This design was run with a modified .lib file in place of the original IHP SG13G2 PDK's. Gate delays, capacitances and power were changed (see the excerpt below), so these are not the results of the original IHP SG13G2. The PDK's .lef, .gds and wire RC files are unchanged.

<file path="config.mk">
export PLATFORM = ihp-sg13g2
export DESIGN_NAME = sd_sector_pixel_packer
export DESIGN_NICKNAME = d
export VERILOG_FILES = /design/src/rtl/sd_sector_pixel_packer.sv
export SDC_FILE = /design/constraint.sdc
export NUM_CORES = 1
export LEC_CHECK = 0
export BUFFER_PORTS_ARGS = -buffer_cell sg13g2_buf_2
export CAP_MARGIN = 10
export CORE_MARGIN = 24
export CORE_UTILIZATION = 35
export DETAILED_ROUTE_END_ITERATION = 16
export LIB_FILES = /design/modified/sg13g2_stdcell_typ_1p20V_25C.lib
export MAX_ROUTING_LAYER = Metal4
export PLACE_DENSITY = 0.53
export SYNTH_ARGS = -nofsm -noshare
export SYNTH_HDL_FRONTEND = slang
export SYNTH_SLANG_ARGS = --single-unit
</file>
<file path="constraint.sdc">
create_clock -name clock_50r -period 1.8 [get_ports clock_50r]
set_input_delay 0.18 -clock clock_50r [delete_from_list [all_inputs] [get_ports clock_50r]]
set_output_delay 0.18 -clock clock_50r [all_outputs]
set_load 0.01 [all_outputs]
</file>
<file path="src/rtl/sd_sector_pixel_packer.sv">
// Strips the 0xFE token and CRC from SD sector bytes and packs data big-endian into tagged RGB565 pixels.
// Latency: a pixel is visible at the FIFO head the cycle after its low byte is accepted.
// Backpressure: byte_ready drops in DATA while the pixel FIFO is full; pix_ready=0 holds the head and x/y.
module sd_sector_pixel_packer #(
  parameter int SECTOR_BYTES = 512,
  parameter int CRC_BYTES    = 2,
  parameter int H_PIXELS     = 320,
  parameter int V_PIXELS     = 240,
  parameter int FIFO_DEPTH   = 16
) (
  input  logic        clock_50r,
  input  logic        reset,
  input  logic [7:0]  byte_in,
  input  logic        byte_valid,
  output logic        byte_ready,
  input  logic        sector_start,
  output logic [15:0] pix_data,
  output logic        pix_valid,
  input  logic        pix_ready,
  output logic [8:0]  pix_x,
  output logic [7:0]  pix_y,
  output logic        frame_start,
  output logic        sector_done
);

  localparam int BCW = (SECTOR_BYTES > 1) ? $clog2(SECTOR_BYTES) : 1;
  localparam int CCW = $clog2(CRC_BYTES + 1);
  localparam int AW  = (FIFO_DEPTH > 1) ? $clog2(FIFO_DEPTH) : 1;
  localparam int FCW = AW + 1;

  localparam logic [BCW-1:0] LAST_DATA = BCW'(SECTOR_BYTES - 1);
  localparam logic [CCW-1:0] LAST_CRC  = CCW'(CRC_BYTES - 1);
  localparam logic [8:0]     X_LAST    = 9'(H_PIXELS - 1);
  localparam logic [7:0]     Y_LAST    = 8'(V_PIXELS - 1);
  localparam logic [FCW-1:0] FIFO_FULL = FCW'(FIFO_DEPTH);

  typedef enum logic [1:0] {ST_IDLE, ST_DATA, ST_CRC} state_t;

  state_t         state_q, state_d;
  logic [BCW-1:0] byte_cnt_q, byte_cnt_d;
  logic [CCW-1:0] crc_cnt_q, crc_cnt_d;
  logic           phase_lo_q, phase_lo_d;
  logic [7:0]     hold_q, hold_d;
  logic           sector_done_q, sector_done_d;
  logic [8:0]     pix_x_q, pix_x_d;
  logic [7:0]     pix_y_q, pix_y_d;

  logic [15:0]    fifo_mem_q [FIFO_DEPTH];
  logic [AW-1:0]  wr_ptr_q, wr_ptr_d;
  logic [AW-1:0]  rd_ptr_q, rd_ptr_d;
  logic [FCW-1:0] fifo_cnt_q, fifo_cnt_d;

  logic           fifo_full;
  logic           fifo_vld;
  logic           byte_acc;
  logic           push;
  logic [15:0]    push_dat;
  logic           pop;

  assign fifo_full  = (fifo_cnt_q == FIFO_FULL);
  assign fifo_vld   = (fifo_cnt_q != '0);
  // Only DATA can fill the FIFO; poll, token and CRC bytes are always taken.
  assign byte_ready = (state_q != ST_DATA) | ~fifo_full;
  assign byte_acc   = byte_valid & byte_ready;
  assign pop        = fifo_vld & pix_ready;

  // Sector framing FSM: discard polls/token, pair data bytes hi-then-lo, count off the CRC.
  always_comb begin
    state_d       = state_q;
    byte_cnt_d    = byte_cnt_q;
    crc_cnt_d     = crc_cnt_q;
    phase_lo_d    = phase_lo_q;
    hold_d        = hold_q;
    sector_done_d = 1'b0;
    push          = 1'b0;
    push_dat      = {hold_q, byte_in};
    case (state_q)
      ST_IDLE: begin
        // Same-cycle byte is the 0xFE token and is dropped.
        if (sector_start) begin
          state_d    = ST_DATA;
          byte_cnt_d = '0;
          phase_lo_d = 1'b0;
        end
      end
      ST_DATA: begin
        if (byte_acc) begin
          byte_cnt_d = byte_cnt_q + 1'b1;
          if (!phase_lo_q) begin
            hold_d     = byte_in;
            phase_lo_d = 1'b1;
          end else begin
            push       = 1'b1;
            phase_lo_d = 1'b0;
          end
          if (byte_cnt_q == LAST_DATA) begin
            state_d    = ST_CRC;
            byte_cnt_d = '0;
            crc_cnt_d  = '0;
          end
        end
      end
      ST_CRC: begin
        if (byte_acc) begin
          crc_cnt_d = crc_cnt_q + 1'b1;
          if (crc_cnt_q == LAST_CRC) begin
            state_d       = ST_IDLE;
            crc_cnt_d     = '0;
            sector_done_d = 1'b1;
          end
        end
      end
      default: state_d = ST_IDLE;
    endcase
  end

  // Pixel FIFO pointers; push never happens when full because byte_ready gates it.
  always_comb begin
    wr_ptr_d   = wr_ptr_q + AW'(push);
    rd_ptr_d   = rd_ptr_q + AW'(pop);
    fifo_cnt_d = fifo_cnt_q + FCW'(push) - FCW'(pop);
  end

  // Raster counters follow the head pixel and only advance on a pop.
  always_comb begin
    pix_x_d = pix_x_q;
    pix_y_d = pix_y_q;
    if (pop) begin
      if (pix_x_q == X_LAST) begin
        pix_x_d = '0;
        pix_y_d = (pix_y_q == Y_LAST) ? '0 : pix_y_q + 1'b1;
      end else begin
        pix_x_d = pix_x_q + 1'b1;
      end
    end
  end

  // State and control registers; reset drops any partial pixel and queued pixels.
  always_ff @(posedge clock_50r or posedge reset) begin
    if (reset) begin
      state_q       <= ST_IDLE;
      byte_cnt_q    <= '0;
      crc_cnt_q     <= '0;
      phase_lo_q    <= 1'b0;
      hold_q        <= '0;
      sector_done_q <= 1'b0;
      pix_x_q       <= '0;
      pix_y_q       <= '0;
      wr_ptr_q      <= '0;
      rd_ptr_q      <= '0;
      fifo_cnt_q    <= '0;
    end else begin
      state_q       <= state_d;
      byte_cnt_q    <= byte_cnt_d;
      crc_cnt_q     <= crc_cnt_d;
      phase_lo_q    <= phase_lo_d;
      hold_q        <= hold_d;
      sector_done_q <= sector_done_d;
      pix_x_q       <= pix_x_d;
      pix_y_q       <= pix_y_d;
      wr_ptr_q      <= wr_ptr_d;
      rd_ptr_q      <= rd_ptr_d;
      fifo_cnt_q    <= fifo_cnt_d;
    end
  end

  // FIFO storage needs no reset; validity comes from the count.
  always_ff @(posedge clock_50r) begin
    if (push) begin
      fifo_mem_q[wr_ptr_q] <= push_dat;
    end
  end

  assign pix_valid   = fifo_vld;
  assign pix_data    = fifo_vld ? fifo_mem_q[rd_ptr_q] : '0;
  assign pix_x       = pix_x_q;
  assign pix_y       = pix_y_q;
  assign frame_start = fifo_vld & (pix_x_q == '0) & (pix_y_q == '0);
  assign sector_done = sector_done_q;

endmodule

</file>
<file path="ihp-sg13g2_excerpts/config.mk">
# Excerpt of ihp-sg13g2/config.mk
# The design's config.mk overrides what is set with ?=.
export DONT_USE_CELLS += \
sg13g2_lgcp_1 \
sg13g2_sighold \
sg13g2_slgcp_1 \
sg13g2_dfrbp_2
export CORE_MARGIN ?= 17.5
export PLACE_DENSITY ?= 0.65
export MIN_ROUTING_LAYER    ?= Metal2
export MAX_ROUTING_LAYER    ?= Metal5
</file>
<file path="ihp-sg13g2_excerpts/tech.lef">
# Excerpt of ihp-sg13g2/lef/sg13g2_tech.lef
LAYER Metal1
  TYPE ROUTING ;
  DIRECTION HORIZONTAL ;
  PITCH 0.42 ;
  WIDTH 0.16 ;
END Metal1
LAYER Metal2
  TYPE ROUTING ;
  DIRECTION VERTICAL ;
  PITCH 0.48 ;
  WIDTH 0.20 ;
END Metal2
LAYER Metal3
  TYPE ROUTING ;
  DIRECTION HORIZONTAL ;
  PITCH 0.42 ;
  WIDTH 0.20 ;
END Metal3
LAYER Metal4
  TYPE ROUTING ;
  DIRECTION VERTICAL ;
  PITCH 0.48 ;
  WIDTH 0.20 ;
END Metal4
LAYER Metal5
  TYPE ROUTING ;
  DIRECTION HORIZONTAL ;
  PITCH 0.42 ;
  WIDTH 0.20 ;
END Metal5
# Excerpt of ihp-sg13g2/lef/sg13g2_stdcell.lef
SITE CoreSite
  CLASS CORE ;
  SIZE 0.48 BY 3.78 ;
END CoreSite
</file>
<file path="ihp-sg13g2_excerpts/setRC.tcl">
# Excerpt of ihp-sg13g2/setRC.tcl
# Resistance in kohm and capacitance in pF, per um of wire. Final timing uses extracted values instead.
set_layer_rc -layer Metal2 -resistance 2.53519E-03 -capacitance 1.69121E-04
set_layer_rc -layer Metal3 -resistance 1.54329E-03 -capacitance 1.82832E-04
set_layer_rc -layer Metal4 -resistance 6.31424E-04 -capacitance 1.66454E-04
set_layer_rc -layer Metal5 -resistance 6.84051E-04 -capacitance 8.57431E-05
set_wire_rc -signal -resistance 2.07259E-03 -capacitance 1.73072E-04
set_wire_rc -clock -resistance 2.48603E-03 -capacitance 1.44812E-04
</file>
<file path="ihp-sg13g2_excerpts/modified/cells.lib">
/* modified .lib: these are not the original PDK's values */
/* An excerpt, not the whole library; the values are the modified ones that the flow read. It holds,
   for a selection of cell families, the type with the most total area after synthesis of the first
   run. It also covers part of the worst setup path after layout of the first run. Some of that
   path's arcs have their delay table, with only the index points near the path's slews and loads.
   Of an arc's conditions, only those that set its delay on the path are kept. Further tables are
   examples, with their first few index points only. Everything else is left out. */
/* /design/modified/sg13g2_stdcell_typ_1p20V_25C.lib (modified) */
library (sg13g2_stdcell_typ_1p20V_25C) {
  delay_model : table_lookup;
  capacitive_load_unit (1,pf);
  leakage_power_unit : "1pW";
  time_unit : "1ns";
  voltage_unit : "1V";
  input_threshold_pct_fall : 50;
  input_threshold_pct_rise : 50;
  nom_voltage : 1.2;
  output_threshold_pct_fall : 50;
  output_threshold_pct_rise : 50;
  slew_lower_threshold_pct_fall : 20;
  slew_lower_threshold_pct_rise : 20;
  slew_upper_threshold_pct_fall : 80;
  slew_upper_threshold_pct_rise : 80;
  power_lut_template (POWER_7x7ds1) {
    variable_1 : input_transition_time;
    variable_2 : total_output_net_capacitance;
  }
  lu_table_template (TIMING_DELAY_7x7ds1) {
    variable_1 : input_net_transition;
    variable_2 : total_output_net_capacitance;
  }
  power_lut_template (passive_POWER_7x1ds1) {
    variable_1 : input_transition_time;
  }
  cell (sg13g2_a21oi_1) {
    area : 9.072;
    cell_leakage_power : 48.0803;
    pin (Y) {
      direction : "output";
      function : "!((A1*A2)+B1)";
      timing () {
        related_pin : "A2";
        timing_sense : negative_unate;
        timing_type : combinational;
        cell_fall (TIMING_DELAY_7x7ds1) {
          index_1 ("0.0966, 0.174, 0.3294");
          index_2 ("0.001, 0.0234");
          values ( \
            "0.110238, 0.266886", \
            "0.139013, 0.316043", \
            "0.179035, 0.397111" \
          );
        }
      }
    }
    pin (A1) {
      direction : "input";
      capacitance : 0.00301392;
    }
    pin (A2) {
      direction : "input";
      capacitance : 0.00304949;
    }
    pin (B1) {
      direction : "input";
      capacitance : 0.00287829;
    }
  }
  cell (sg13g2_and2_1) {
    area : 9.072;
    cell_leakage_power : 100.455;
    pin (X) {
      direction : "output";
      function : "(A*B)";
      timing () {
        related_pin : "A";
        timing_sense : positive_unate;
        timing_type : combinational;
        cell_rise (TIMING_DELAY_7x7ds1) {
          index_1 ("0.0186, 0.0966, 0.174");
          index_2 ("0.001, 0.0234");
          values ( \
            "0.0689494, 0.140485", \
            "0.102427, 0.174975", \
            "0.124395, 0.197803" \
          );
        }
      }
    }
    pin (A) {
      direction : "input";
      capacitance : 0.00279682;
    }
    pin (B) {
      direction : "input";
      capacitance : 0.00278973;
    }
  }
  cell (sg13g2_buf_2) {
    area : 9.072;
    pin (X) {
      direction : "output";
      function : "A";
      timing () {
        related_pin : "A";
        timing_sense : positive_unate;
        timing_type : combinational;
        cell_rise (TIMING_DELAY_7x7ds1) {
          index_1 ("0.0186, 0.0966");
          index_2 ("0.001, 0.0468");
          values ( \
            "0.0510222, 0.114844", \
            "0.0850926, 0.149898" \
          );
        }
      }
    }
    pin (A) {
      direction : "input";
      capacitance : 0.0024883;
    }
  }
  cell (sg13g2_buf_4) {
    area : 14.5152;
    pin (X) {
      direction : "output";
      function : "A";
      timing () {
        related_pin : "A";
        timing_sense : positive_unate;
        timing_type : combinational;
        cell_rise (TIMING_DELAY_7x7ds1) {
          index_1 ("0.0186, 0.0966, 0.174");
          index_2 ("0.001, 0.0936");
          values ( \
            "0.0644851, 0.13329", \
            "0.102431, 0.172312", \
            "0.129283, 0.201414" \
          );
        }
      }
    }
    pin (A) {
      direction : "input";
      capacitance : 0.00351704;
    }
  }
  cell (sg13g2_buf_8) {
    area : 23.5872;
    cell_leakage_power : 353.272;
    pin (X) {
      direction : "output";
      function : "A";
      timing () {
        related_pin : "A";
        timing_sense : positive_unate;
        timing_type : combinational;
        cell_rise (TIMING_DELAY_7x7ds1) {
          index_1 ("0.0186, 0.0966");
          index_2 ("0.001, 0.1872");
          values ( \
            "0.0508421, 0.117127", \
            "0.0852474, 0.152602" \
          );
        }
      }
      internal_power () {
        related_pin : "A";
        rise_power (POWER_7x7ds1) {
          index_1 ("0.0186, 0.0966");
          index_2 ("0.001, 0.1872");
          values ( \
            "0.0350607, 0.0390706", \
            "0.03437, 0.0371447" \
          );
        }
      }
    }
    pin (A) {
      direction : "input";
      capacitance : 0.00813749;
    }
  }
  cell (sg13g2_dfrbpq_1) {
    area : 48.9888;
    cell_leakage_power : 234.837;
    pin (Q) {
      direction : "output";
      function : "IQ";
    }
    pin (CLK) {
      direction : "input";
      capacitance : 0.00221574;
      internal_power () {
        rise_power (passive_POWER_7x1ds1) {
          index_1 ("0.0186, 0.0966, 0.174");
          values ( \
            "0.0108259, 0.0104473, 0.0104732" \
          );
        }
      }
    }
    pin (D) {
      direction : "input";
      capacitance : 0.0011357;
    }
    pin (RESET_B) {
      direction : "input";
      capacitance : 0.00406933;
    }
    ff (IQ,IQN) {
      clear : "RESET_B'";
      clocked_on : "CLK";
      next_state : "D";
    }
  }
  cell (sg13g2_dfrbpq_2) {
    area : 50.8032;
    pin (Q) {
      direction : "output";
      function : "IQ";
      timing () {
        related_pin : "CLK";
        timing_sense : non_unate;
        timing_type : rising_edge;
        cell_rise (TIMING_DELAY_7x7ds1) {
          index_1 ("0.0186, 0.0966, 0.174");
          index_2 ("0.001, 0.0468");
          values ( \
            "0.165804, 0.236853", \
            "0.202978, 0.274017", \
            "0.228408, 0.299431" \
          );
        }
      }
    }
    pin (CLK) {
      direction : "input";
      capacitance : 0.00222325;
    }
    pin (D) {
      direction : "input";
      capacitance : 0.00113862;
    }
    pin (RESET_B) {
      direction : "input";
      capacitance : 0.00410458;
    }
    ff (IQ,IQN) {
      clear : "RESET_B'";
      clocked_on : "CLK";
      next_state : "D";
    }
  }
  cell (sg13g2_inv_1) {
    area : 5.4432;
    cell_leakage_power : 25.8313;
    pin (Y) {
      direction : "output";
      function : "!(A)";
      timing () {
        related_pin : "A";
        timing_sense : negative_unate;
        timing_type : combinational;
        cell_rise (TIMING_DELAY_7x7ds1) {
          index_1 ("0.0186, 0.0966");
          index_2 ("0.001, 0.0234");
          values ( \
            "0.0166574, 0.0687665", \
            "0.0322651, 0.103177" \
          );
        }
      }
    }
    pin (A) {
      direction : "input";
      capacitance : 0.00318287;
    }
  }
  cell (sg13g2_mux2_1) {
    area : 18.144;
    cell_leakage_power : 125.633;
    pin (X) {
      direction : "output";
      function : "(!S*A0)+(S*A1)";
      internal_power () {
        related_pin : "S";
        rise_power (POWER_7x7ds1) {
          index_1 ("0.0186, 0.0966, 0.174");
          index_2 ("0.001, 0.0234");
          values ( \
            "0.0058999, 0.00614729", \
            "0.00584053, 0.00607537", \
            "0.00582025, 0.00600907" \
          );
        }
      }
    }
    pin (A0) {
      direction : "input";
      capacitance : 0.00275274;
    }
    pin (A1) {
      direction : "input";
      capacitance : 0.00285576;
    }
    pin (S) {
      direction : "input";
      capacitance : 0.00499981;
    }
  }
  cell (sg13g2_mux4_1) {
    area : 38.1024;
    pin (X) {
      direction : "output";
      function : "(A0*(!S0*!S1))+(A1*(S0*!S1))+(A2*(!S0*S1))+(A3*(S0*S1))";
      timing () {
        related_pin : "S0";
        timing_sense : negative_unate;
        timing_type : combinational;
        when : "(A2 * !A3 * S1)";
        cell_fall (TIMING_DELAY_7x7ds1) {
          index_1 ("0.0186, 0.0966, 0.174");
          index_2 ("0.001, 0.0234");
          values ( \
            "0.222112, 0.314388", \
            "0.267248, 0.359363", \
            "0.296041, 0.388056" \
          );
        }
      }
    }
    pin (A0) {
      direction : "input";
      capacitance : 0.00275458;
    }
    pin (A1) {
      direction : "input";
      capacitance : 0.00273214;
    }
    pin (A2) {
      direction : "input";
      capacitance : 0.00275324;
    }
    pin (A3) {
      direction : "input";
      capacitance : 0.00281438;
    }
    pin (S0) {
      direction : "input";
      capacitance : 0.00816629;
    }
    pin (S1) {
      direction : "input";
      capacitance : 0.00496787;
    }
  }
  cell (sg13g2_nand4_1) {
    area : 10.8864;
    cell_leakage_power : 67.7631;
    pin (Y) {
      direction : "output";
      function : "!(A*B*C*D)";
      timing () {
        related_pin : "A";
        timing_sense : negative_unate;
        timing_type : combinational;
        cell_rise (TIMING_DELAY_7x7ds1) {
          index_1 ("0.0186, 0.0966, 0.174");
          index_2 ("0.001, 0.0234, 0.039");
          values ( \
            "0.0397914, 0.132499, 0.195624", \
            "0.0766869, 0.195637, 0.260668", \
            "0.0950045, 0.245987, 0.318271" \
          );
        }
      }
    }
    pin (A) {
      direction : "input";
      capacitance : 0.00267006;
    }
    pin (B) {
      direction : "input";
      capacitance : 0.00279962;
    }
    pin (C) {
      direction : "input";
      capacitance : 0.00281704;
    }
    pin (D) {
      direction : "input";
      capacitance : 0.00278939;
    }
  }
  cell (sg13g2_nor2_1) {
    area : 7.2576;
    cell_leakage_power : 53.9003;
    pin (Y) {
      direction : "output";
      function : "!(A+B)";
      timing () {
        related_pin : "A";
        timing_sense : negative_unate;
        timing_type : combinational;
        cell_rise (TIMING_DELAY_7x7ds1) {
          index_1 ("0.0186, 0.0966");
          index_2 ("0.001, 0.0234, 0.039");
          values ( \
            "0.0633413, 0.261105, 0.396671", \
            "0.099072, 0.3081, 0.444123" \
          );
        }
      }
    }
    pin (A) {
      direction : "input";
      capacitance : 0.00234132;
    }
    pin (B) {
      direction : "input";
      capacitance : 0.00224768;
    }
  }
  cell (sg13g2_o21ai_1) {
    area : 9.072;
    cell_leakage_power : 73.4512;
    pin (Y) {
      direction : "output";
      function : "!((A1+A2)*B1)";
      timing () {
        related_pin : "A2";
        timing_sense : negative_unate;
        timing_type : combinational;
        cell_rise (TIMING_DELAY_7x7ds1) {
          index_1 ("0.0186, 0.0966");
          index_2 ("0.001, 0.0234");
          values ( \
            "0.0842167, 0.311564", \
            "0.126572, 0.362868" \
          );
        }
      }
    }
    pin (A1) {
      direction : "input";
      capacitance : 0.00289953;
    }
    pin (A2) {
      direction : "input";
      capacitance : 0.00287292;
    }
    pin (B1) {
      direction : "input";
      capacitance : 0.00276028;
    }
  }
  cell (sg13g2_or4_1) {
    area : 14.5152;
    cell_leakage_power : 78.1887;
    pin (X) {
      direction : "output";
      function : "(A+B+C+D)";
      timing () {
        related_pin : "A";
        timing_sense : positive_unate;
        timing_type : combinational;
        cell_rise (TIMING_DELAY_7x7ds1) {
          index_1 ("0.0186, 0.0966, 0.174");
          index_2 ("0.001, 0.0234");
          values ( \
            "0.0628215, 0.127588", \
            "0.102886, 0.16751", \
            "0.130571, 0.196343" \
          );
        }
      }
    }
    pin (A) {
      direction : "input";
      capacitance : 0.00209616;
    }
    pin (B) {
      direction : "input";
      capacitance : 0.00202269;
    }
    pin (C) {
      direction : "input";
      capacitance : 0.00199616;
    }
    pin (D) {
      direction : "input";
      capacitance : 0.00192965;
    }
  }
  cell (sg13g2_tiehi) {
    area : 7.2576;
    cell_leakage_power : 23.2264;
    pin (L_HI) {
      direction : "output";
      function : "1";
    }
  }
  cell (sg13g2_xnor2_1) {
    area : 14.5152;
    cell_leakage_power : 107.122;
    pin (Y) {
      direction : "output";
      function : "!(A^B)";
      timing () {
        related_pin : "A";
        timing_sense : non_unate;
        timing_type : combinational;
        cell_rise (TIMING_DELAY_7x7ds1) {
          index_1 ("0.0186, 0.0966, 0.174");
          index_2 ("0.001, 0.0234");
          values ( \
            "0.0538521, 0.184551", \
            "0.0811184, 0.216397", \
            "0.0980567, 0.243903" \
          );
        }
      }
    }
    pin (A) {
      direction : "input";
      capacitance : 0.0053407;
    }
    pin (B) {
      direction : "input";
      capacitance : 0.00483389;
    }
  }
}
</file>
(results with the modified .lib)
; Yosys cells after proc, flatten, opt, wreduce, memory -nomap -nowiden
; Memory sizes are Yosys's and may differ from the RTL's.
; Index checks and enable logic that the tools add are counted.
[word_totals]
in_bits = 13
ram_bits = 256
out_inout_bits = 37
n_memories = 1
word_cells = 81
register_bits = 53
[classes]
addsub = 8
n_reduce_logical = 11
bitwise_logic = 7
eq_ne = 13
muxes = 30
[mem_list]
columns = memory, words, width, rd, rd_ports_with_merged_regs, write_ports, line
row1 = fifo_mem_q, 16, 16, 1, 0, 1, 48  ; logic [15:0] fifo_mem_q [FIFO_DEPTH];
[op_table]
columns = operator, count
row1 = $mux W9, 4
row2 = $add A9 B1 Y9 const B, 2
row3 = $eq A9 B9 Y1 const B, 2
row4 = $mux W2, 9
row5 = $pmux W9 S2, 1
row6 = $mux W16, 1
row7 = $mux W1, 11
row8 = $ne A2 B2 Y1 const B, 5
row9 = $logic_not A9 Y1, 1
row10 = $add A4 B1 Y4, 2
row11 = $add A8 B1 Y8 const B, 1
row12 = $eq A8 B8 Y1 const B, 1
row13 = $logic_not A8 Y1, 1
row14 = $mux W8, 1
row15 = $pmux W2 S3, 1
row16 = $reduce_and A3 Y1, 2
row17 = $add A5 B1 Y5, 1
row18 = $eq A5 B5 Y1 const B, 1
row19 = $reduce_and A5 Y1, 1
row20 = $reduce_bool A5 Y1, 1
row21 = $sub A5 B1 Y5, 1
row22 = $and A1 B1 Y1, 4
row23 = $eq A2 B1 Y1 const B, 2
row24 = $pmux W2 S2, 1
row25 = other kinds (10), 12

; Depth between registers and ports, before layout
; Gate-level depths: netlist of the first run.
[depth]
word_depth = 8
ltp_mapped = 10
ltp_nobuf = 4

; Worst setup path before layout of the first run
; OpenSTA, ideal clock, no wires.
[synth_path]
path_type = register to output
from = register rd_ptr_q[2]
to = output port pix_data[2]
stages_incl_launch_ff = 8
t_arrival_ns = 1.277
path_slack_ns = 0.343
cell_sequence = dfrbpq_1 > buf_1 > buf_4 > buf_2 > buf_4 > mux4_1 > o21ai_1 > a21oi_1
[synth_via]
elab_chain_cells = 2
[synth_rtl]
columns = item, line
row1 = from (decl), 50  ; logic [AW-1:0] rd_ptr_q, rd_ptr_d;
row2 = from (signal assigned), 162  ; rd_ptr_q <= rd_ptr_d;
row3 = $mem_v2 Z16 W16, n/a
row4 = $mux W16, 175  ; assign pix_data = fifo_vld ? fifo_mem_q[rd_ptr_q] : '0;
row5 = to (decl), 17  ; output logic [15:0] pix_data,
; Every way passes these cells.

; Final worst setup path of the first run
[layout_path]
from = register rd_ptr_q[2]
to = output port pix_data[7]
; Same word-level chain as after synthesis.

; Use of the excerpt's cells after synthesis of the first run
[synth_cell_usage]
columns = cell_type, count, area_um2
row1 = dfrbpq_1, 309, 15137.5
row2 = mux2_1, 285, 5171.0
row3 = mux4_1, 64, 2438.6
row4 = buf_8, 24, 566.1
row5 = o21ai_1, 51, 462.7
row6 = nand4_1, 27, 293.9
row7 = xnor2_1, 20, 290.3
row8 = a21oi_1, 31, 281.2
row9 = buf_2, 24, 217.7
row10 = buf_4, 13, 188.7
row11 = nor2_1, 16, 116.1
row12 = and2_1, 12, 108.9
row13 = inv_1, 16, 87.1
row14 = or4_1, 2, 29.0
row15 = tiehi, 1, 7.3
row16 = types not in the excerpt (24), 185, 1805.1
row17 = all cells, 1080, 27201.3

; Cell delays on the worst setup path of the routed design of the first run
; Loads are pin plus wire capacitance. Wire resistance can move a delay away from a plain table lookup.
[layout_launch]
path_type = register to output
launch_clk_at_ns = 0.2362
[layout_path_arcs]
columns = cell_type, pins, edges, wire_delay_in_ns, input_slew_ns, fanout, output_load_pF, arc_delay_ns, out_arrival_ns
row1 = dfrbpq_2, CLK->Q, rise->rise, 0.0000, 0.0211, 3, 0.0310, 0.2132, 0.4494
row2 = buf_2, A->X, rise->rise, 0.0002, 0.0732, 1, 0.0179, 0.0986, 0.5483
row3 = buf_16, A->X, rise->rise, 0.0002, 0.0438, 8, 0.0887, 0.0771, 0.6256
row4 = buf_8, A->X, rise->rise, 0.0020, 0.0325, 8, 0.0946, 0.0887, 0.7163
row5 = buf_4, A->X, rise->rise, 0.0033, 0.0541, 4, 0.0367, 0.1083, 0.8279
row6 = mux4_1, S0->X, rise->fall, 0.0005, 0.0477, 1, 0.0053, 0.2565, 1.0849
row7 = o21ai_1, A2->Y, fall->rise, 0.0000, 0.0504, 1, 0.0105, 0.1995, 1.2844
row8 = a21oi_1, A2->Y, rise->fall, 0.0002, 0.1964, 1, 0.0038, 0.1673, 1.4519
row9 = buf_2, A->X, fall->fall, 0.0000, 0.0949, 1, 0.0142, 0.1042, 1.5562
[layout_capture]
t_arrival_ns = 1.5564
t_required_ns = 1.6200
path_slack_ns = 0.0636

(results with the modified .lib)
==> key figures, run 1 <==
Global routing
  – Metal4 Use GR: 0
  – Metal3 usage: 0.1073
  – Initial antenna violation count: 0
  – Number of global-route vias before repair: just under 10000
  – Gr busiest metal: Metal2
  – Metal2 GRT Util: 0.1412
  – Grt ovf: 0
  – Global-route wire length before repair: 74690 µm
  – GRT Overall Usage: 0.08478
  – Largest net degree at the start of global routing: 9

STA
  – Slew @ Worst Pin: about 0.46 ns
  – Layout Skew: 0.006760 ns
  – Final worst path period need: approximately 1.7 ns
  – Final count of negative-setup-slack endpoints: 0
  – Worst slew margin: 0.8176
  – Fmax: between 500 and 600 MHz
  – Final number of hold-violating endpoints: 0
  – Max-fanout violation count: 0
  – Hold Slack: ~0.17 ns
  – Unrepaired setup endpoints after global routing: true
  – Final worst path period share: 0.9647
  – Fin. max-slew vios: 0

Detailed routing
  – Routed length on Metal3: 23540 µm
  – Metal2 wire length: between 20000 and 30000 µm
  – Via density: about 6
  – WL final: roughly 50000 µm
  – Post-DR wirelength/cell: 33.93 µm
  – DRT antenna net count: 0
  – WL Metal4: 216 µm
  – Initial DRC Count: roughly 350
  – Detailed-route via count: between 8000 and 9000
  – Residual DRC count: 0
  – 1st-pass router iterations: 4

Finish
  – Antenna diodes: 0
  – Fin nets: roughly 1500
  – Area grow syn2layout: 18.00%
  – Filler cells: 4434
  – Layout cell share with drive strength beyond 1: 0.1332
  – Finished Layout Cells: ~1500
  – Combined area of the multi-input logic cells: between 10000 and 15000 µm²
  – Reg area: between 15000 and 20000 µm²

Job
  – Max-cap violations: 0

Yosys
  – Mapped Area: 27200 µm²
  – Netlist cell types: 39
  – Sequential share of the synthesized area: 0.5565
  – Cells after synthesis: 1080
  – Synth Warn #: 1
  – Top FF cell, synth: dfrbpq_1
  – Syn avg cell area: 25.19 µm²
  – Yosys reg bits: ~310

Floorplan
  – Initial Util: 0.3541
  – Die height: roughly 330 µm
  – Core area: between 70000 and 80000 µm²
  – Row count: 73
  – # Taps: 0
  – # IOs: 50
  – Die area: around 110000 µm²
  – Die Wd: around 330 µm

Hold path
  – Worst hold path class: input pin to flop
  – Hold Path End: fifo_mem_q[1][3]
  – Hold Startpoint: byte_in[3]
  – Hold depth: 2

Clock tree
  – Hold Buf Count CTS: 0
  – Root Buffer: buf_16
  – Worst-Skew Late Latency: between 0.2 and 0.25 ns
  – CTS Buf Count: between 40 and 50
  – Reg clk slew, reported paths: about 0.02 ns
  – CTS tree: done
  – Clock Tree Buf Depth: 3
  – H-tree levels: 3
  – Clk sinks: 309

Setup path
  – R2r setup slk: ~0.11 ns
  – R2R cell count: 7
  – Setup CP Type: flop to primary output
  – RR Endpoint: fifo_mem_q[10][6]
  – FF-to-FF Start: fifo_cnt_q[3]
  – Arrival time worst endpoint: roughly 1.6 ns
  – WP data required: roughly 1.6 ns
  – Crit. End Element: primary output
  – Worst Setup Start Kind: flop
  – Worst Path Max Fanout: 8

Power
  – Lkg Pwr: around 1200 nW
  – Peak supply drop: 5.699 mV
  – Pwr/cell area: approximately 800 nW/µm²

Placement
  – Gp weighted congestion: about 0.59
  – HPWL Detailed: 35720 µm
  – Post-Place Cells: 1413
  – Port bufs: between 40 and 50

Status
  – Status: completed
## layer usage
metal / share of wire / up-vias
Metal1: - / 4767
Metal2: 0.53 / 4102
Metal3: 0.47 / 58
Metal4: 0.0043 / 0
Metal5: 0 / -
## logic make-up after synthesis
kind of cell,share of synthesized area
AOI/OAI and AO/OA,0.03181
muxes,0.2798
xor gates and xnor gates,0.01121
buffers and inverters,0.06103
other,0.0002668
and+or+nand+nor,0.05943
DFF,0.5565
## flip-flops by register name (all words and copies together), names as in the netlist
register,flops
phase_lo_q,1
pix_y,8
pix_x,9
fifo_cnt_q,5
state_q,2
crc_cnt_q,2
sector_done,1
rd_ptr_q,4
wr_ptr_q,4
fifo_mem_q,256
byte_cnt_q,9
hold_q,8
## stage by stage
stage	util	cell area (µm²)	setup slack (ns)	total power, W	TNS (ns)
2_1_floorplan	-	29050	0.3428	0.01764	0
3_3_place_gp	0.3811	29280	-0.1278	0.01954	-1.781
3_5_place_dp	0.3811	29280	-0.1430	0.01959	-1.994
4_1_cts	0.4129	31720	-0.02237	0.02553	-0.02655
5_1_grt	0.4178	32100	-0.06328	0.02684	-0.4633
6_report	0.4178	32100	0.06359	0.02566	0
## worst max-delay path, stage by stage, from the launching register on
cell and delay [ns]:
dfrbpq_2 0.21, buf_2 0.10, buf_16 0.08, buf_8 0.09, buf_4 0.11, mux4_1 0.26
o21ai_1 0.20, a21oi_1 0.17, buf_2 0.10
## synth_stat cells, types with 5 or more instances
| cell | instances | area [µm²] |
|---|---|---|
| buf_4 | 13 | 188.7 |
| a22oi_1 | 5 | 54.24 |
| buf_2 | 24 | 217.7 |
| nor2_1 | 16 | 116.1 |
| mux4_1 | 64 | 2439 |
| and3_1 | 5 | 63.50 |
| nand2_1 | 16 | 116.1 |
| mux2_1 | 285 | 5171 |
| and2_1 | 12 | 108.9 |
| inv_1 | 16 | 87.09 |
| nand3_1 | 16 | 145.2 |
| buf_1 | 64 | 464.5 |
| o21ai_1 | 51 | 462.7 |
| nand2b_1 | 22 | 199.6 |
| a21oi_1 | 31 | 281.2 |
| and4_1 | 6 | 87.09 |
| xnor2_1 | 20 | 290.3 |
| nor2b_1 | 12 | 108.9 |
| dfrbpq_1 | 309 | 15140 |
| nor4_1 | 9 | 97.98 |
| nand4_1 | 27 | 293.9 |
| buf_8 | 24 | 566.1 |
## worst max path at each step
| stage | start | endpoint | slack (ns) |
|---|---|---|---|
| 6_report | rd_ptr_q[2] | pix_data[7] | 0.06 |
| 2_1_floorplan | rd_ptr_q[2] | pix_data[2] | 0.34 |
| 3_5_place_dp | byte_valid | fifo_mem_q[13][15] | -0.14 |
| 5_1_grt | rd_ptr_q[2] | pix_data[7] | -0.06 |
| 3_3_place_gp | byte_valid | fifo_mem_q[13][5] | -0.13 |
| 4_1_cts | rd_ptr_q[2] | pix_data[7] | -0.02 |
## layout make-up
type / instances / share of cell area
clock buffer: 49 / 0.06925
clock inverter: 1 / 0.0002261
inverter: 16 / 0.002713
multi-input combinational: 626 / 0.3256
sequential: 309 / 0.4717
tie: 256 / 0.05789
timing repair buffer: 222 / 0.07270
## power by group
| part | total, W | internal, W | switching [W] |
|---|---|---|---|
| logic | 0.00621 | 0.00327 | 0.00294 |
| registers | 0.0138 | 0.0127 | 0.00104 |
| clock network | 0.00569 | 0.00376 | 0.00193 |
## layout by cell type (no fill, tap or decap), drive strengths merged
cell type | netlist | layout
and4 | 7 | 7
buf | 128 | 271
tiehi | 1 | 256
a21o | 3 | 3
a221oi | 1 | 1
and2 | 12 | 12
or2 | 3 | 3
nor3 | 4 | 4
or4 | 3 | 3
nand4 | 27 | 27
nand3 | 16 | 16
xor2 | 1 | 1
mux4 | 64 | 64
nand3b | 3 | 3
xnor2 | 20 | 20
dfrbpq | 309 | 309
a21oi | 32 | 32
and3 | 5 | 5
nand2b | 22 | 22
or3 | 3 | 3
mux2 | 285 | 285
a22oi | 5 | 5
nor2 | 17 | 17
nor2b | 12 | 12
o21ai | 51 | 51
nand2 | 20 | 20
nor4 | 10 | 10
inv | 16 | 17
## repair_timing
action                                 CTS  global route
setup buffers                            6            10
setup endpoints to repair               32            95
pin swaps                                8            15
endpoints found under the hold margin    0             0
gates resized for setup                 28            42
No activity file was read; power rests on OpenSTA's default activity.
==> run 2: changes to the inputs <==
CORE_MARGIN = 20   (was 24)
RECOVER_POWER = 50   (was unset)
SETUP_SLACK_MARGIN = 0.5   (was unset)
(results with the modified .lib)
==> run 2 against run 1 <==
Cell area is 7.6% higher; register-to-register slack about the same; largest cell class unchanged; first-iteration DRC count is 16% lower; global-route usage grew 0.62 points; critical path depth is 3 higher; sequential share of layout area shrank 3.3 points.
==> key figures, run 2 (same netlist as run 1, synthesis figures left out) <==
STA
  – Fmax: 586.8 MHz (+1.9%)
  – Worst slew margin: 0.8633 (+0.04569)
  – Unrepaired setup endpoints after global routing: true
  – Final worst path period need: 1.704 ns (-0.03238 ns)
  – Final count of negative-setup-slack endpoints: 0 (unchanged)
  – Slew @ Worst Pin: 0.3428 ns (-0.1146 ns)
  – Max-fanout violation count: 0 (unchanged)
  – Layout Skew: 0.004371 ns (-0.002389 ns)
  – Fin. max-slew vios: 0 (unchanged)
  – Hold Slack: 0.1492 ns (-0.01885 ns)
  – Final number of hold-violating endpoints: 0 (unchanged)
  – Final worst path period share: 0.9467 (-0.01799)

Setup path
  – Arrival time worst endpoint: 1.82 ns (+0.26 ns)
  – Worst Setup Start Kind: flop
  – Slowest stage delay, CP: 0.21 ns (-0.05 ns)
  – Critical path, cell by cell: nor4_2 -> buf_1 -> buf_1 -> nand2_1 -> buf_1 -> buf_8 -> buf_1 -> nand4_1 -> buf_1 -> buf_2 -> mux2_1
  – Crit. End Element: flop
  – WP data required: 1.92 ns (+0.30 ns)
  – Slowest CP cell: nor4_2
  – Setup CP Type: flop to flop
  – Crit path max-delay family: buffers and inverters
  – Worst Path Max Fanout: 7 (-1)
  – Most common cell on crit path: buf_1
  – CP bufs+invs: 7 (+2)

Detailed routing
  – WL final: 52140 µm (+3.9%)
  – 1st-pass router iterations: 4 (unchanged)
  – Residual DRC count: 0 (unchanged)
  – Post-DR wirelength/cell: 33.32 µm (-1.8%)
  – Detailed-route via count: 9294 (+4.1%)
  – Via density: 5.939 (-1.6%)
  – Initial DRC Count: 291 (-16%)
  – DRT antenna net count: 0 (unchanged)

Floorplan
  – Initial Util: 0.3541 (unchanged)
  – Die height: 318.8 µm (-2.4%)
  – Die area: 101600 µm² (-4.8%)
  – Core area: 76820 µm² (unchanged)
  – Row count: 73 (unchanged)
  – # IOs: 50 (unchanged)
  – Die Wd: 318.8 µm (-2.4%)
  – # Taps: 0 (unchanged)

Global routing
  – Gr busiest metal: Metal2
  – Metal3 usage: 0.1118 (+0.004523)
  – Metal4 Use GR: 0.0008376 (+0.0008376)
  – Largest net degree at the start of global routing: 9 (unchanged)
  – Grt ovf: 0 (unchanged)
  – Initial antenna violation count: 0 (unchanged)
  – Metal2 GRT Util: 0.1549 (+0.01367)
  – GRT Overall Usage: 0.09102 (+0.006237)
  – Number of global-route vias before repair: 10170 (+2.8%)
  – Global-route wire length before repair: 77200 µm (+3.4%)

Clock tree
  – Clk sinks: 309 (unchanged)
  – H-tree levels: 3 (unchanged)
  – Hold Buf Count CTS: 0 (unchanged)
  – CTS tree: done
  – Clock Tree Buf Depth: 3 (unchanged)
  – Worst-Skew Late Latency: 0.24 ns (about the same)
  – Root Buffer: buf_16
  – Reg clk slew, reported paths: 0.02 ns (about the same)
  – CTS Buf Count: 48 (unchanged)

Finish
  – Most common cell after layout, fill and taps aside: dfrbpq_1
  – Layout cell share with drive strength beyond 1: 0.1649 (+0.03166)
  – Antenna diodes: 0 (unchanged)
  – Finished Layout Cells: 1565 (+5.8%)
  – Final Cell Area: 34530 µm² (+7.6%)
  – Fin nets: 1578 (+5.8%)
  – Commonest non-fill, non-tap cells in the layout: dfrbpq_1, mux2_1, tiehi
  – Most flops, register: fifo_mem_q
  – Area grow syn2layout: 26.95%
  – Largest register FFs: 256 (unchanged)

Placement
  – Port bufs: 49 (unchanged)
  – HPWL Detailed: 36310 µm (+1.6%)
  – Area after DPL: 29360 µm² (+0.28%)
  – Post-Place Cells: 1417 (+0.28%)
  – Gp weighted congestion: 0.5775 (-1.3%)

Power
  – Peak supply drop: 10.16 mV (+78%)
  – Pwr/cell area: 761.5 nW/µm² (-4.7%)
  – Total power: 0.02630 W (+2.5%)
  – Lkg Pwr: 1215 nW (-2.8%)

Job
  – Max-cap violations: 0 (unchanged)

Status
  – Status: completed

Hold path
  – Worst hold path class: input pin to async pin
==> run 2: changes by cell type in the layout (fill, tap and decap cells not counted), moves of 3 or more <==
cell / delta
buf_1: +43
a21oi_1: -7
nor2_1: -5
nor2_2: +5
buf_4: -3
dfrbpq_2: +4
a21oi_2: +7
buf_8: +34
buf_16: +32
buf_2: -21
dfrbpq_1: -4
==> run 2: area by class of cell <==
class / count / area [µm²]
clock inverter: 1 / 7.258
multi-input combinational: 626 / 10530
clock buffer: 49 / 2223
tie: 256 / 1858
inverter: 16 / 87.09
fill: 4326 / 42290
sequential: 309 / 15150
timing repair buffer: 308 / 4679
==> run 2: metrics by stage <==
| stage | setup WS, ns | utilization | setup TNS (ns) |
|---|---|---|---|
| finish | 0.09597 | 0.4495 | 0 |
| global route | -0.001247 | 0.4495 | -0.001247 |
| CTS | 0.07600 | 0.4404 | 0 |
| detailed placement | 0.03217 | 0.3822 | 0 |
| global placement | 0.05710 | 0.3822 | 0 |
| floorplan | 0.4431 | - | 0 |
==> run 2: path summary, 6_finish.rpt <==
check                           cells past startpoint           endpoint           from  slack, ns
worst min-delay path                                2        sector_done          reset       0.15
max in group asynchronous                           4      byte_cnt_q[0]          reset       1.20
worst max register to register                     11   fifo_mem_q[8][2]  fifo_cnt_q[2]        0.1
min in group clock_50r                              2  fifo_mem_q[13][0]     byte_in[0]       0.17
worst max-delay path                               11   fifo_mem_q[8][2]  fifo_cnt_q[2]        0.1
worst min register to register                      1        rd_ptr_q[0]    rd_ptr_q[0]       0.29
==> run 2: repair_timing <==
item / in CTS / in global routing
setup buffers: 68 / 30
pin swaps: 24 / 35
hold endpoints to repair: 0 / 0
resized for setup: 203 / 123
endpoints found under the setup margin: 308 / 323
==> run 2: power breakdown <==
part           total (W)  switching (W)  internal, W
registers         0.0138        0.00105       0.0127
clock network    0.00568        0.00192      0.00376
logic            0.00684        0.00304      0.00380
total             0.0263        0.00601       0.0203
==> run 2: layer usage <==
metal   wire [µm]  up-vias
Metal1          -     4936
Metal2      27410     4259
Metal4        690        0
Metal3      24040       99
Metal5          0        -
==> run 3: changes to the inputs <==
CORE_MARGIN = 24   (was 20)
(results with the modified .lib)
==> run 3 against run 2 <==
Count of clock-buffer cells in the layout unchanged; sequential share of layout area rose by 0.32 points; cell count rose by 1.3%.
==> key figures, run 3 (same netlist as run 1, synthesis figures left out) <==
STA
  – Layout Skew: 0.004517 ns (+0.0001454 ns)
  – Fin. max-slew vios: 0 (unchanged)
  – Slew @ Worst Pin: 0.3838 ns (+0.04099 ns)
  – Worst slew margin: 0.8469 (-0.01635)
  – Final TNS setup: 0 ns (unchanged)
  – Fmax: 582.2 MHz (-0.79%)
  – Setup WS post-layout: 0.08244 ns (-0.01352 ns)
  – Final worst path period need: 1.718 ns (+0.01352 ns)
  – Unrepaired setup endpoints after global routing: true
  – Final number of hold-violating endpoints: 0 (unchanged)
  – Final count of negative-setup-slack endpoints: 0 (unchanged)
  – Final worst path period share: 0.9542 (+0.007512)
  – Hold Slack: 0.1626 ns (+0.01333 ns)
  – Max-fanout violation count: 0 (unchanged)

Setup path
  – Crit path max-delay family: buffers and inverters
  – Arrival time worst endpoint: 1.79 ns (-0.03 ns)
  – Most common cell on crit path: buf_1
  – R2R cell count: 11 (unchanged)
  – Worst Path Max Fanout: 3 (-4)
  – Critical path, cell by cell: nor4_2 -> buf_1 -> buf_1 -> buf_8 -> nand2_1 -> buf_1 -> buf_1 -> buf_1 -> buf_16 -> a21o_1 -> a221oi_1
  – CP startpoint: fifo_cnt_q[1]
  – WP data required: 1.87 ns (-0.05 ns)
  – Crit. End Element: flop
  – Setup CP Type: flop to flop
  – Worst Setup Start Kind: flop
  – FF-to-FF Start: fifo_cnt_q[1]
  – CP bufs+invs: 7 (unchanged)
  – R2r setup slk: 0.08 ns (about the same)
  – Slowest stage delay, CP: 0.23 ns (+0.02 ns)
  – Slowest CP cell: nor4_2
  – RR Endpoint: fifo_cnt_q[3]

Finish
  – Antenna diodes: 0 (unchanged)
  – Most flops, register: fifo_mem_q
  – Largest register FFs: 256 (unchanged)
  – Area grow syn2layout: 26.09%
  – Most common cell after layout, fill and taps aside: dfrbpq_1
  – Commonest non-fill, non-tap cells in the layout: dfrbpq_1, mux2_1, tiehi
  – Filler cells: 4314 (-0.28%)
  – Fin nets: 1598 (+1.3%)
  – Final Util: 0.4465 (-0.003047)
  – Layout cell share with drive strength beyond 1: 0.1640 (-0.0008184)
  – Final Cell Area: 34300 µm² (-0.68%)

Floorplan
  – Die Wd: 326.8 µm (+2.5%)
  – Die area: 106800 µm² (+5.1%)
  – Core area: 76820 µm² (unchanged)
  – # IOs: 50 (unchanged)
  – # Taps: 0 (unchanged)
  – Die height: 326.8 µm (+2.5%)
  – Row count: 73 (unchanged)
  – Initial Util: 0.3541 (unchanged)

Hold path
  – Hold Startpoint: byte_in[5]
  – Worst hold path class: input pin to flop
  – Hold Path End: fifo_mem_q[13][5]
  – Hold depth: 2

Power
  – Lkg Pwr: 1219 nW (+0.33%)
  – Peak supply drop: 6.547 mV (-36%)
  – Pwr/cell area: 767.0 nW/µm² (+0.71%)

Global routing
  – Initial antenna violation count: 0 (unchanged)
  – Largest net degree at the start of global routing: 9 (unchanged)
  – Global-route wire length before repair: 76710 µm (-0.63%)
  – GRT Overall Usage: 0.08632 (-0.004701)
  – Number of global-route vias before repair: 10120 (-0.51%)
  – Grt ovf: 0 (unchanged)

Clock tree
  – Worst-Skew Late Latency: 0.24 ns (about the same)
  – Clock Tree Buf Depth: 3 (unchanged)
  – Reg clk slew, reported paths: 0.02 ns (about the same)
  – CTS Buf Count: 48 (unchanged)
  – H-tree levels: 3 (unchanged)
  – Clk sinks: 309 (unchanged)
  – Root Buffer: buf_16
  – CTS tree: done

Detailed routing
  – Metal2 wire length: 27380 µm (-0.14%)
  – Initial DRC Count: 286 (-1.7%)
  – Residual DRC count: 0 (unchanged)
  – Post-DR wirelength/cell: 32.69 µm (-1.9%)
  – Via density: 5.862 (-1.3%)
  – WL Metal4: 684 µm (-0.87%)
  – 1st-pass router iterations: 4 (unchanged)
  – WL final: 51820 µm (-0.62%)
  – DRT antenna net count: 0 (unchanged)
  – Routed length on Metal3: 23760 µm (-1.2%)
  – Detailed-route via count: 9292 (-0.022%)

Placement
  – Pre-CTS WS: -0.0008133 ns (-0.03298 ns)
  – HPWL Detailed: 36760 µm (+1.2%)
  – Area after DPL: 29470 µm² (+0.36%)
  – Gp weighted congestion: 0.5903 (+2.2%)
  – Port bufs: 49 (unchanged)

Job
  – Max-cap violations: 0 (unchanged)

Status
  – Status: completed
## run 3: changes by cell type in the layout (fill, tap and decap cells not counted), moves of 5 or more
cell / change
nand2_2: +5
buf_8: +6
a21oi_2: -6
buf_16: -13
a21oi_1: +6
buf_1: +23
nand2_1: -5
## run 3: layer usage
layer | vias up | track usage | part of all wire
Metal4 | 0 | 0.001193 | 0.013
Metal3 | 112 | 0.1061 | 0.46
Metal2 | 4200 | 0.1465 | 0.53
Metal1 | 4980 | - | -
Metal5 | - | - | 0
## run 3: repair_timing
item / 4_1_cts / 5_1_grt
pin swaps: 38 / 41
hold buffers: 0 / 0
gates resized for setup: 230 / 85
setup endpoints to repair: 318 / 324
setup buffers: 77 / 32
## run 3: where the power goes
part / switching, W / total [W] / internal (W)
clock: 0.00191 / 0.00567 / 0.00376
combinational: 0.00303 / 0.00682 / 0.00380
sequential: 0.00108 / 0.0138 / 0.0127
## run 3: final cells by class
type | count | area [µm²] | area share
Sequential cell | 309 | 15150 | 0.4418
Clock inverter | 1 | 7.258 | 0.0002116
Timing Repair Buffer | 328 | 4451 | 0.1298
Multi-Input combinational cell | 626 | 10520 | 0.3067
Clock buffer | 49 | 2223 | 0.06480
Tie cell | 256 | 1858 | 0.05417
Inverter | 16 | 87.09 | 0.002539
## run 3: through the flow
step,power (W),cells
floorplan,0.01772,1335
global placement,0.01963,1426
detailed placement,0.01968,1426
CTS,0.02624,1553
global route,0.02753,1585
finish,0.02631,1585
## run 3: worst max path at each step
stage / to / slack (ns) / cells after the start
after detailed placement: fifo_mem_q[8][3] / -0.0008 / 6
after floorplan: fifo_mem_q[4][0] / 0.44 / 9
after global routing: pix_y[2] / -0.04 / 12
final: fifo_cnt_q[3] / 0.08 / 11
after global placement: fifo_mem_q[8][1] / 0.009 / 6
after CTS: pix_data[12] / 0.05 / 6
